[config.mk]
export PLATFORM = ihp-sg13g2
export DESIGN_NAME = jtag_tap_driver
export DESIGN_NICKNAME = d
export VERILOG_FILES = /design/src/rtl/jtag_tap_driver.sv
export SDC_FILE = /design/constraint.sdc
export NUM_CORES = 1
export LEC_CHECK = 0
export BUFFER_PORTS_ARGS = -buffer_cell sg13g2_buf_1
export CAP_MARGIN = 40
export CORE_MARGIN = 24
export CORE_UTILIZATION = 25
export CTS_CLUSTER_DIAMETER = 120
export DETAILED_ROUTE_END_ITERATION = 12
export PLACE_DENSITY_LB_ADDON = 0.25
export SLEW_MARGIN = 20
export SYNTH_ARGS = -nofsm -noshare
export SYNTH_HDL_FRONTEND = slang
export SYNTH_SLANG_ARGS = --single-unit
[constraint.sdc]
create_clock -name clk_50_ -period 1.76 [get_ports clk_50_]
set_input_delay 0.352 -clock clk_50_ [delete_from_list [all_inputs] [get_ports clk_50_]]
set_output_delay 0.352 -clock clk_50_ [all_outputs]
set_load 0.005 [all_outputs]
[src/rtl/jtag_tap_driver.sv]
// jtag_tap_driver: initiator-side sequencer for the virtual JTAG TAP.
// Runs one DR access per command: loads the instruction, walks the TAP
// through capture/shift/exit1/update on a divided tck, and returns the
// tdo bits sampled during the shift as a response word.
module jtag_tap_driver #(
  parameter int IR_LEN   = 4,
  parameter int DR_MAX   = 64,
  parameter int TCK_HALF = 2
) (
  input  logic              clk_50_,
  input  logic              rstn_,
  input  logic              cmd_valid,
  output logic              cmd_ready,
  input  logic [IR_LEN-1:0] cmd_ir,
  input  logic [6:0]        cmd_len,
  input  logic [DR_MAX-1:0] cmd_data,
  output logic              rsp_valid,
  input  logic              rsp_ready,
  output logic [DR_MAX-1:0] rsp_data,
  output logic              tck,
  output logic              tdi,
  input  logic              tdo,
  output logic [IR_LEN-1:0] ir,
  output logic              capture_dr,
  output logic              shift_dr,
  output logic              exit1_dr,
  output logic              update_dr
);

  localparam int CNT_W = (TCK_HALF > 1) ? $clog2(TCK_HALF) : 1;
  localparam int IDX_W = (DR_MAX > 1) ? $clog2(DR_MAX) : 1;
  localparam logic [CNT_W-1:0] CNT_TC  = CNT_W'(TCK_HALF - 1);
  localparam logic [6:0]       LEN_MAX = 7'(DR_MAX);

  typedef enum logic [2:0] {
    ST_IDLE, ST_WAIT, ST_SETIR, ST_CAPTURE,
    ST_SHIFT, ST_EXIT1, ST_UPDATE, ST_RESP
  } state_t;

  state_t            state_r;
  logic [CNT_W-1:0]  div_cnt_r;
  logic              tck_r;
  logic              tdi_r;
  logic [IR_LEN-1:0] ir_r;
  logic [IR_LEN-1:0] ir_lat_r;
  logic [DR_MAX-1:0] data_r;
  logic [DR_MAX-1:0] rsp_data_r;
  logic [6:0]        len_r;
  logic [6:0]        bit_idx_r;
  logic              cmd_ready_r;
  logic              rsp_valid_r;
  logic              capture_r;
  logic              shift_r;
  logic              exit1_r;
  logic              update_r;

  logic              term_s;
  logic              fall_ev_s;
  logic              rise_ev_s;
  logic [6:0]        len_clamp_s;

  // Terminal count of the divider marks the edge where tck toggles.
  assign term_s      = (div_cnt_r == CNT_TC);
  assign fall_ev_s   = term_s & tck_r;
  assign rise_ev_s   = term_s & ~tck_r;
  // Over-long requests are clamped to the register width, not rejected.
  assign len_clamp_s = (cmd_len > LEN_MAX) ? LEN_MAX : cmd_len;

  // Free-running tck divider; keeps toggling even while idle.
  always_ff @(posedge clk_50_) begin
    if (!rstn_) begin
      div_cnt_r <= {CNT_W{1'b0}};
      tck_r     <= 1'b0;
    end else if (term_s) begin
      div_cnt_r <= {CNT_W{1'b0}};
      tck_r     <= ~tck_r;
    end else begin
      div_cnt_r <= div_cnt_r + CNT_W'(1);
    end
  end

  // Access sequencer: TAP-side outputs move on tck fall, tdo sampled on rise.
  always_ff @(posedge clk_50_) begin
    if (!rstn_) begin
      state_r     <= ST_IDLE;
      tdi_r       <= 1'b0;
      ir_r        <= {IR_LEN{1'b0}};
      ir_lat_r    <= {IR_LEN{1'b0}};
      data_r      <= {DR_MAX{1'b0}};
      rsp_data_r  <= {DR_MAX{1'b0}};
      len_r       <= 7'd0;
      bit_idx_r   <= 7'd0;
      cmd_ready_r <= 1'b0;
      rsp_valid_r <= 1'b0;
      capture_r   <= 1'b0;
      shift_r     <= 1'b0;
      exit1_r     <= 1'b0;
      update_r    <= 1'b0;
    end else begin
      case (state_r)
        ST_IDLE: begin
          if (cmd_valid && cmd_ready_r) begin
            ir_lat_r    <= cmd_ir;
            data_r      <= cmd_data;
            len_r       <= len_clamp_s;
            rsp_data_r  <= {DR_MAX{1'b0}};
            cmd_ready_r <= 1'b0;
            state_r     <= ST_WAIT;
          end else begin
            cmd_ready_r <= 1'b1;
          end
        end
        ST_WAIT: begin
          if (fall_ev_s) begin
            ir_r    <= ir_lat_r;
            state_r <= ST_SETIR;
          end
        end
        ST_SETIR: begin
          if (fall_ev_s) begin
            capture_r <= 1'b1;
            state_r   <= ST_CAPTURE;
          end
        end
        ST_CAPTURE: begin
          if (fall_ev_s) begin
            capture_r <= 1'b0;
            if (len_r != 7'd0) begin
              shift_r   <= 1'b1;
              tdi_r     <= data_r[0];
              data_r    <= {1'b0, data_r[DR_MAX-1:1]};
              bit_idx_r <= 7'd0;
              state_r   <= ST_SHIFT;
            end else begin
              exit1_r <= 1'b1;
              state_r <= ST_EXIT1;
            end
          end
        end
        ST_SHIFT: begin
          if (rise_ev_s) begin
            rsp_data_r[bit_idx_r[IDX_W-1:0]] <= tdo;
          end else if (fall_ev_s) begin
            if (bit_idx_r == (len_r - 7'd1)) begin
              shift_r <= 1'b0;
              tdi_r   <= 1'b0;
              exit1_r <= 1'b1;
              state_r <= ST_EXIT1;
            end else begin
              bit_idx_r <= bit_idx_r + 7'd1;
              tdi_r     <= data_r[0];
              data_r    <= {1'b0, data_r[DR_MAX-1:1]};
            end
          end
        end
        ST_EXIT1: begin
          if (fall_ev_s) begin
            exit1_r  <= 1'b0;
            update_r <= 1'b1;
            state_r  <= ST_UPDATE;
          end
        end
        ST_UPDATE: begin
          if (fall_ev_s) begin
            update_r    <= 1'b0;
            rsp_valid_r <= 1'b1;
            state_r     <= ST_RESP;
          end
        end
        ST_RESP: begin
          if (rsp_ready) begin
            rsp_valid_r <= 1'b0;
            cmd_ready_r <= 1'b1;
            state_r     <= ST_IDLE;
          end
        end
        default: begin
          state_r     <= ST_IDLE;
          tdi_r       <= 1'b0;
          cmd_ready_r <= 1'b0;
          rsp_valid_r <= 1'b0;
          capture_r   <= 1'b0;
          shift_r     <= 1'b0;
          exit1_r     <= 1'b0;
          update_r    <= 1'b0;
        end
      endcase
    end
  end

  assign cmd_ready  = cmd_ready_r;
  assign rsp_valid  = rsp_valid_r;
  assign rsp_data   = rsp_data_r;
  assign tck        = tck_r;
  assign tdi        = tdi_r;
  assign ir         = ir_r;
  assign capture_dr = capture_r;
  assign shift_dr   = shift_r;
  assign exit1_dr   = exit1_r;
  assign update_dr  = update_r;

endmodule

---- After elaboration in Yosys (flattened, before gate mapping) ----
Cells that the tools add are included.
Widths: inputs -> output; s select.
cells by class
  $add $sub $neg .......................... 3
  $lt $le $gt $ge ......................... 3
  eq/ne operators ......................... 22
  mux-type cells .......................... 59
  bitwise gates (word level) .............. 4
  reductions and logical operators ........ 26
operators with widths
  kind                 count
  $mux 64              8
  $pmux 64 s3          1
  $pmux 64 s2          1
  $bwmux 64            1
  $mux 7               6
  $mux 3               10
  $ne 2x2->1 const B   14
  $pmux 3 s8           1
  $mux 1               22
  $pmux 7 s2           1
  $reduce_and 7->1     2
  $eq 3x3->1 const B   4
  $pmux 1 s2           6
  $reduce_and 3->1     4
  $reduce_and 6->1     2
  $reduce_bool 2->1    6
  $reduce_and 10->1    1
  $add 7x1->7 const B  1
  $eq 7x7->1           1
  $gt 7x7->1 const B   1
  $lt 6x7->1 const B   1
  $reduce_bool 7->1    1
  $sub 7x1->7 const B  1
  $demux 1 s6          1
  other kinds (13)     20
word-level totals
  register bits ........................... 162
  input port bits ......................... 80
  logic and storage cells ................. 133

---- Longest topological paths before layout ----
Gate-level depths: netlist (run 1).
  depth in word-level cells ............... 7
  depth in mapped cells ................... 12

---- Least setup slack after synthesis (run 1) ----
OpenSTA, ideal clock, no wires.
  kind .................................... reg2reg
  start point ............................. reg len_r[2]
  end point ............................... reg data_r[46]
  library setup time ...................... 126 ps
  arrival time ............................ 1515 ps
  required time ........................... 1634 ps
  setup slack ............................. 119 ps
  stages on the path, launching flop included .. 13
  buffers on the path ..................... 5
  cell sequence ........................... dfrbpq_1 > buf_8 > nor4_2 > mux2_1 > a22oi_1 > a221oi_1 > buf_4 > a221oi_1 > buf_8 > buf_16 > buf_16 > nand2_2 > a21oi_1
between the ends
  word-level cells in the longest chain between the ends .. 4
  elaborated cells on any way between the ends .. 6
ends and longest elaborated chain
  element                                RTL line  source
  from (decl)                            48        logic [6:0] len_r;
  from (signal assigned)                 105       len_r <= len_clamp_s;
  $sub 7x1->7                            144       if (bit_idx_r == (len_r - 7'd1)) begin
  $eq 7x7->1                             144
  $ne 2x2->1 (no source line)            --
  $reduce_and 7->1 (no source line) (*)  --
  to (signal assigned)                   104       data_r <= cmd_data;
  to (signal assigned)                   131       data_r <= {1'b0, data_r[DR_MAX-1:1]};
  to (signal assigned)                   152       data_r <= {1'b0, data_r[DR_MAX-1:1]};
  to (decl)                              46        logic [DR_MAX-1:0] data_r;
Every way passes the cells marked *; elsewhere a longest branch is shown, timed or not.
A chain may end at the register's enable or synchronous reset.

---- Worst setup path after layout (run 1) ----
  start point ............................. reg len_r[0]
  end point ............................... reg data_r[48]
Same word-level chain as after synthesis.

==> results of run 1 <==
-- stage by stage --
stage | setup slack (ps) | instances
after CTS | 24.72 | 1443
after floorplan | 118.8 | 1174
after detailed placement | 19.64 | 1390
final | 61.14 | 1453
after global placement | 55.73 | 1390
after global routing | -53.34 | 1453
-- synthesized netlist by cell type (11+ instances only) --
master    instances
a21oi_1         157
a22oi_1          34
and2_1           11
buf_1            80
dfrbpq_1        162
inv_1            22
mux2_1           70
nand2_1          99
nand2_2          30
nand2b_1         72
nand3_1          38
nor2_1           66
nor3_1           23
o21ai_1          82
-- what timing repair did --
action                     in CTS  in global routing
resized for setup               0                 74
setup endpoints to repair       3                 63
pin swaps                       1                 22
setup buffers                   2                 10
gates cloned                    0                  0
-- per-layer routing --
metal,vias up,global-route usage (%),share of wire [%]
Metal5,-,0,0
Metal4,0,0,1.1
Metal3,83,9.500,47
Metal2,3483,13.17,52
Metal1,4317,-,-
-- area by class of cell --
cell class	instances	area [um2]
flip-flops and latches	162	7938
multi-input cells	727	7305
repair buffers	329	3090
tie cells	162	1176
clock buffers	49	1504
clock inverters	2	10.89
fillers	4237	42560
inverters	22	119.8
-- worst paths after layout --
kind         slack, ps         end  startpoint  cells after the start
min                160       ir[2]       rstn_                      2
max                 60  data_r[48]    len_r[0]                     10
min reg2reg        280    exit1_dr    exit1_dr                      2
max reg2reg         60  data_r[48]    len_r[0]                     10
-- power groups by stage --
| stage | clock network [uW] | registers, uW | logic, uW |
|---|---|---|---|
| 6_report | 3960 | 5150 | 639 |
| 3_5_place_dp | 0 | 5200 | 523 |
| 5_1_grt | 4210 | 5160 | 711 |
| 4_1_cts | 4050 | 5150 | 527 |
| 3_3_place_gp | 0 | 5200 | 521 |
| 2_1_floorplan | 0 | 5180 | 404 |
-- state kept, by name (all words and copies together) (netlist names) --
name	flops
div_cnt_r	1
cmd_ready	1
data_r	64
tck	1
rsp_valid	1
state_r	3
tdi	1
update_dr	1
bit_idx_r	7
rsp_data	64
len_r	7
ir	4
shift_dr	1
exit1_dr	1
capture_dr	1
ir_lat_r	4
-- logic make-up after synthesis --
group	after synthesis	share of synthesized area, %
simple gates	370	19.53
compound gates	280	16.16
flops	162	48.66
buf+inv	123	7.197
mux	70	7.787
xor+xnor	7	0.6230
other cells	1	0.04450
==> results.json, run 1 <==
{
  "status": "finished with violations",
  "violations": "fanout limit",
  "p_per_area_nw_per_um2": 461.4,
  "hold_class": "input pin to flip-flop",
  "synth_top_area_cell": "dfrbpq_1",
  "cts_made_buffers": 49,
  "die_x_um": 303.4,
  "layout_common_cells": "buf_1, tiehi, dfrbpq_1",
  "dp_hpwl_um": 31350,
  "p_comb_share_pct": 6.6,
  "clock_skew_ps": 7.137,
  "p_leak_uw": 2.762,
  "hold_slack_ps": 157.0,
  "io_pins": 156,
  "final_common_cell": "buf_1",
  "cts-htree-levels": 5,
  "coreArea_um2": 63710,
  "fmax_ghz": 0.5886,
  "crit_family": "simple AND/OR/NAND/NOR gates",
  "netlist_area_um2": 16310,
  "metal3WireLength_um": 18270,
  "first_pass_iters": 4,
  "rsz0062_at_grt": "yes",
  "grt_first_pass_wirelength_um": 59250,
  "cp-end-kind": "flip-flop",
  "crit_type": "flip-flop to flip-flop",
  "final_area_um2": 21140,
  "drt_iter0_markers": 356,
  "intPower_uw": 8143,
  "max_slew.worst_pin.slew_ps": 356.6,
  "crit_path_cell_trace": "nor4_2, and4_1, o21ai_1, a221oi_1, a221oi_1, buf_8, buf_16, buf_8, nand2b_1, a21oi_2",
  "critPathBufInv": 3,
  "grt_max_degree": 17,
  "antennaDiodeCount": 0,
  "ys_seq_elements": 162,
  "path_clk_slew_ps": 30,
  "setup_tns_ps": 0,
  "routabilityCongestion": 0.5270,
  "timing_max_transition_violations_final": 0,
  "setup_violations": 0,
  "taps": 0,
  "slew_headroom_pct": 85.78,
  "final_util_pct": 33.19,
  "synth_ff_type": "dfrbpq_1",
  "io_buffers": 155,
  "pwr-share-clk_pct": 40.6,
  "syn_to_final_growth_pct": 29.62,
  "ant_nets": 0,
  "drive_gt1_share_pct": 10.32,
  "synth_cell_types": 35,
  "yosysWarnings": 1,
  "p_sw_share_pct": 16.50,
  "synth_top_cell_area_share_pct": 48.66,
  "vias": 7883,
  "wl_metal2_um": 20560,
  "routed_via_density": 5.425,
  "p_switching_uw": 1610,
  "wirelength_um": 39250,
  "ys_top_cells_by_area": "dfrbpq_1, a21oi_1, mux2_1, o21ai_1, nand2_1",
  "cp.arrival_ps": 1940,
  "cp_max_fo": 8,
  "finalHoldViolCount": 0,
  "required_ps": 2010,
  "cts_tree": "done",
  "grt_pass1_vias": 8369,
  "die_y_um": 303.4,
  "cp_slowest_cell": "nor4_2",
  "slowest_delay_ps": 240,
  "vdd_ir_drop_max_mv": 10.46,
  "routed-wl-metal4_um": 420,
  "power_uw": 9755,
  "clockBufferDepth": 3,
  "synth_cells": 1013,
  "clock-sinks": 162,
  "placed_area_um2": 18930,
  "overflow": 0,
  "start_kind": "flip-flop",
  "clk_latency_ps": 380,
  "die_area_um2": 92070,
  "synth.avg_cell_area_um2": 16.10,
  "start_util_pct": 25.60,
  "drv_fanout": 1,
  "min_period_ps": 1699,
  "grt_util_all_layers_pct": 5.582,
  "clockRootBuffer": "buf_8",
  "nets": 1533,
  "cts-hold-fix-buffers": 0,
  "remaining_drc_errors": 0,
  "antenna_found_initial": 0,
  "finalCritPeriodShare_pct": 96.53,
  "max_cap_viol_count": 0,
  "p_seq_share_pct": 52.8,
  "yosysSeqAreaShare_pct": 48.66,
  "routedWlPerCell_um": 27.02,
  "row_count": 66
}
No activity file was read; power rests on OpenSTA's default activity.
==> run 2: changes to the inputs <==
--- a/config.mk
+++ b/config.mk
@@ -5,6 +5,7 @@
 export SDC_FILE = /design/constraint.sdc
 export NUM_CORES = 1
 export LEC_CHECK = 0
+export ABC_AREA = 1
 export BUFFER_PORTS_ARGS = -buffer_cell sg13g2_buf_1
 export CAP_MARGIN = 40
 export CORE_MARGIN = 24
==> run 2 against run 1 <==
The run still ends with fanout limit unresolved. Sequential power up 6.0%. Final cell count up 16%. Sequential share of layout area down 1.2 points. Clock power about the same. Synthesized cell count up 24%. Hold slack worse by 24 ps. Maximum frequency up 4.1%. Power up 16%. Combinational power rose to 3.0 times the previous value. Wire length up 1.0%. Flip-flop and latch count unchanged. Critical path type unchanged. Critical endpoint is now data_r[39].
==> results.json, run 2 <==
{
  "ys_seq_elements": 162,
  "nets": 1764,
  "grt_max_degree": 17,
  "dp_hpwl_um": 31590,
  "routabilityCongestion": 0.5377,
  "start_util_pct": 25.56,
  "io_buffers": 155,
  "layout_common_cells": "buf_1, nor2_1, tiehi",
  "routed_via_density": 5.039,
  "yosysWarnings": 1,
  "synth_compound_area_share_pct": 12.20,
  "hold_class": "input pin to flip-flop",
  "min_period_ps": 1631,
  "fillCellCount": 4766,
  "clock-sinks": 162,
  "clockRootBuffer": "buf_8",
  "synth_most_common_cell": "nor2_1",
  "cts_tree": "done",
  "yosysSeqAreaShare_pct": 44.69,
  "hold_slack_ps": 132.5,
  "yosys.area_share.simple_pct": 31.98,
  "setup_violations": 0,
  "synth.avg_cell_area_um2": 14.13,
  "cts-hold-fix-buffers": 0,
  "cts_made_buffers": 49,
  "status": "finished with violations",
  "overflow": 0,
  "grt_pass1_vias": 8974,
  "synth_top_cell_area_share_pct": 44.69,
  "muxShareOfSynthArea_pct": 0,
  "synth_top_area_cell": "dfrbpq_1",
  "coreArea_um2": 69480,
  "drt_iter0_markers": 309,
  "fmax_ghz": 0.6130,
  "die_y_um": 314.5,
  "drv_fanout": 1,
  "timing_max_transition_violations_final": 0,
  "die_x_um": 314.5,
  "netlist_area_um2": 17760,
  "p_per_area_nw_per_um2": 519.6,
  "ant_nets": 0,
  "clk_latency_ps": 380,
  "metal3WireLength_um": 18820,
  "max_slew.worst_pin.slew_ps": 365.5,
  "routed-wl-metal4_um": 466,
  "highest-signal-layer": "Metal4",
  "p_leak_uw": 3.060,
  "final_common_cell": "buf_1",
  "routedWlPerCell_um": 23.55,
  "die_area_um2": 98930,
  "io_pins": 156,
  "remaining_drc_errors": 0,
  "finalCritPeriodShare_pct": 92.68,
  "grt_util_all_layers_pct": 5.288,
  "required_ps": 2020,
  "synth_xor_area_share_pct": 0.4087,
  "cp-end-kind": "flip-flop",
  "path_clk_slew_ps": 30,
  "finalHoldViolCount": 0,
  "drive_gt1_share_pct": 20.49,
  "cts-htree-levels": 5,
  "grt_first_pass_wirelength_um": 60210,
  "taps": 0,
  "max_cap_viol_count": 0,
  "final_area_um2": 21840,
  "row_count": 69,
  "clockBufferDepth": 3,
  "syn_to_final_growth_pct": 22.96,
  "synthTopCellsByCount": "nor2_1, dfrbpq_1, a21oi_1",
  "cp_max_fo": 8,
  "placed_area_um2": 20180,
  "vias": 8486,
  "synth_ff_type": "dfrbpq_1",
  "clock_skew_ps": 6.680,
  "ys_top_cells_by_area": "dfrbpq_1, nor2_1, a21oi_1, nand2_2, nor2_2",
  "antenna_found_initial": 0,
  "antennaDiodeCount": 0,
  "cp.arrival_ps": 1900,
  "wl_metal2_um": 20370,
  "synth_cell_types": 23,
  "violations": "fanout limit",
  "wirelength_um": 39660,
  "synth_comb_area_leader": "simple AND/OR/NAND/NOR gates",
  "vdd_ir_drop_max_mv": 13.00,
  "crit_type": "flip-flop to flip-flop",
  "slew_headroom_pct": 85.42,
  "first_pass_iters": 4,
  "start_kind": "flip-flop",
  "synth_cells": 1257
}
run 2: cell types whose count changed after synthesis, sizes merged, moves of 14 or more:
cell and change:
a22oi -27, inv +83, mux2 -70, nand2 +119, nand2b -72, nor2 +293
nor3 -14
run 2: kinds of logic (layout without fill, tap and decap cells):
| family | count (synthesis) | after routing |
|---|---|---|
| AO/OA/AOI/OAI | 236 | 236 |
| XOR/XNOR | 5 | 5 |
| buffers and inverters | 199 | 465 |
| flip-flops | 162 | 162 |
| other | 1 | 162 |
| AND/OR/NAND/NOR | 654 | 654 |
run 2: routing by layer:
metal   up-vias  track usage, %
Metal1     4758               -
Metal3       85           9.151
Metal2     3643           12.25
Metal4        0         0.02154
Metal5        -               0
run 2: power by group:
group	total (uW)	internal, uW	switching, uW
Sequential	5460	5400	61.5
Clock	3990	2700	1290
Combinational	1900	745	1150
run 2: layout make-up:
class | count | area (um2) | area share [%]
clock buffers | 49 | 1504 | 6.888
clock inverters | 2 | 10.89 | 0.04985
inverters | 105 | 577.0 | 2.642
multi-input cells | 895 | 7940 | 36.36
flip-flops and latches | 162 | 7943 | 36.38
tie cells | 162 | 1176 | 5.384
repair buffers | 309 | 2685 | 12.30
run 2: what timing repair did:
item	in CTS	in global routing
setup endpoints to repair	24	99
resized for setup	1	22
setup buffers	3	3
pin swaps	2	9
run 2: final timing paths:
| path | from | end | slack (ps) | cells past startpoint |
|---|---|---|---|---|
| worst max register to register | len_r[1] | data_r[39] | 130 | 16 |
| worst min-delay path | cmd_ir[3] | ir_lat_r[3] | 130 | 3 |
| worst min register to register | div_cnt_r | div_cnt_r | 280 | 1 |
| worst max-delay path | len_r[1] | data_r[39] | 130 | 16 |
run 2: worst max-delay path: stages (launching register included):
cell and delay [ps]:
dfrbpq_2 190, nor2_2 90, nand3_1 100, buf_4 110, nor2_2 70, nand3_1 140
nand2_2 70, nand2_2 50, nand2_2 30, nand3_1 110, nand2_2 140, buf_8 120
buf_4 100, buf_8 90, nand2_2 50, nand2_2 30, nor2_2 30
run 2: per-stage QoR:
step | std cells | setup TNS (ps) | utilization [%] | total power [uW] | worst slack [ps]
2_1_floorplan | 1418 | 0 | - | 6988 | 308.5
3_3_place_gp | 1625 | 0 | 29.02 | 7348 | 62.97
3_5_place_dp | 1627 | -622.7 | 29.04 | 7371 | -135.3
4_1_cts | 1681 | -5.662 | 31.28 | 11430 | -5.185
5_1_grt | 1684 | -541.8 | 31.43 | 11870 | -32.36
6_report | 1684 | 0 | 31.43 | 11350 | 128.8
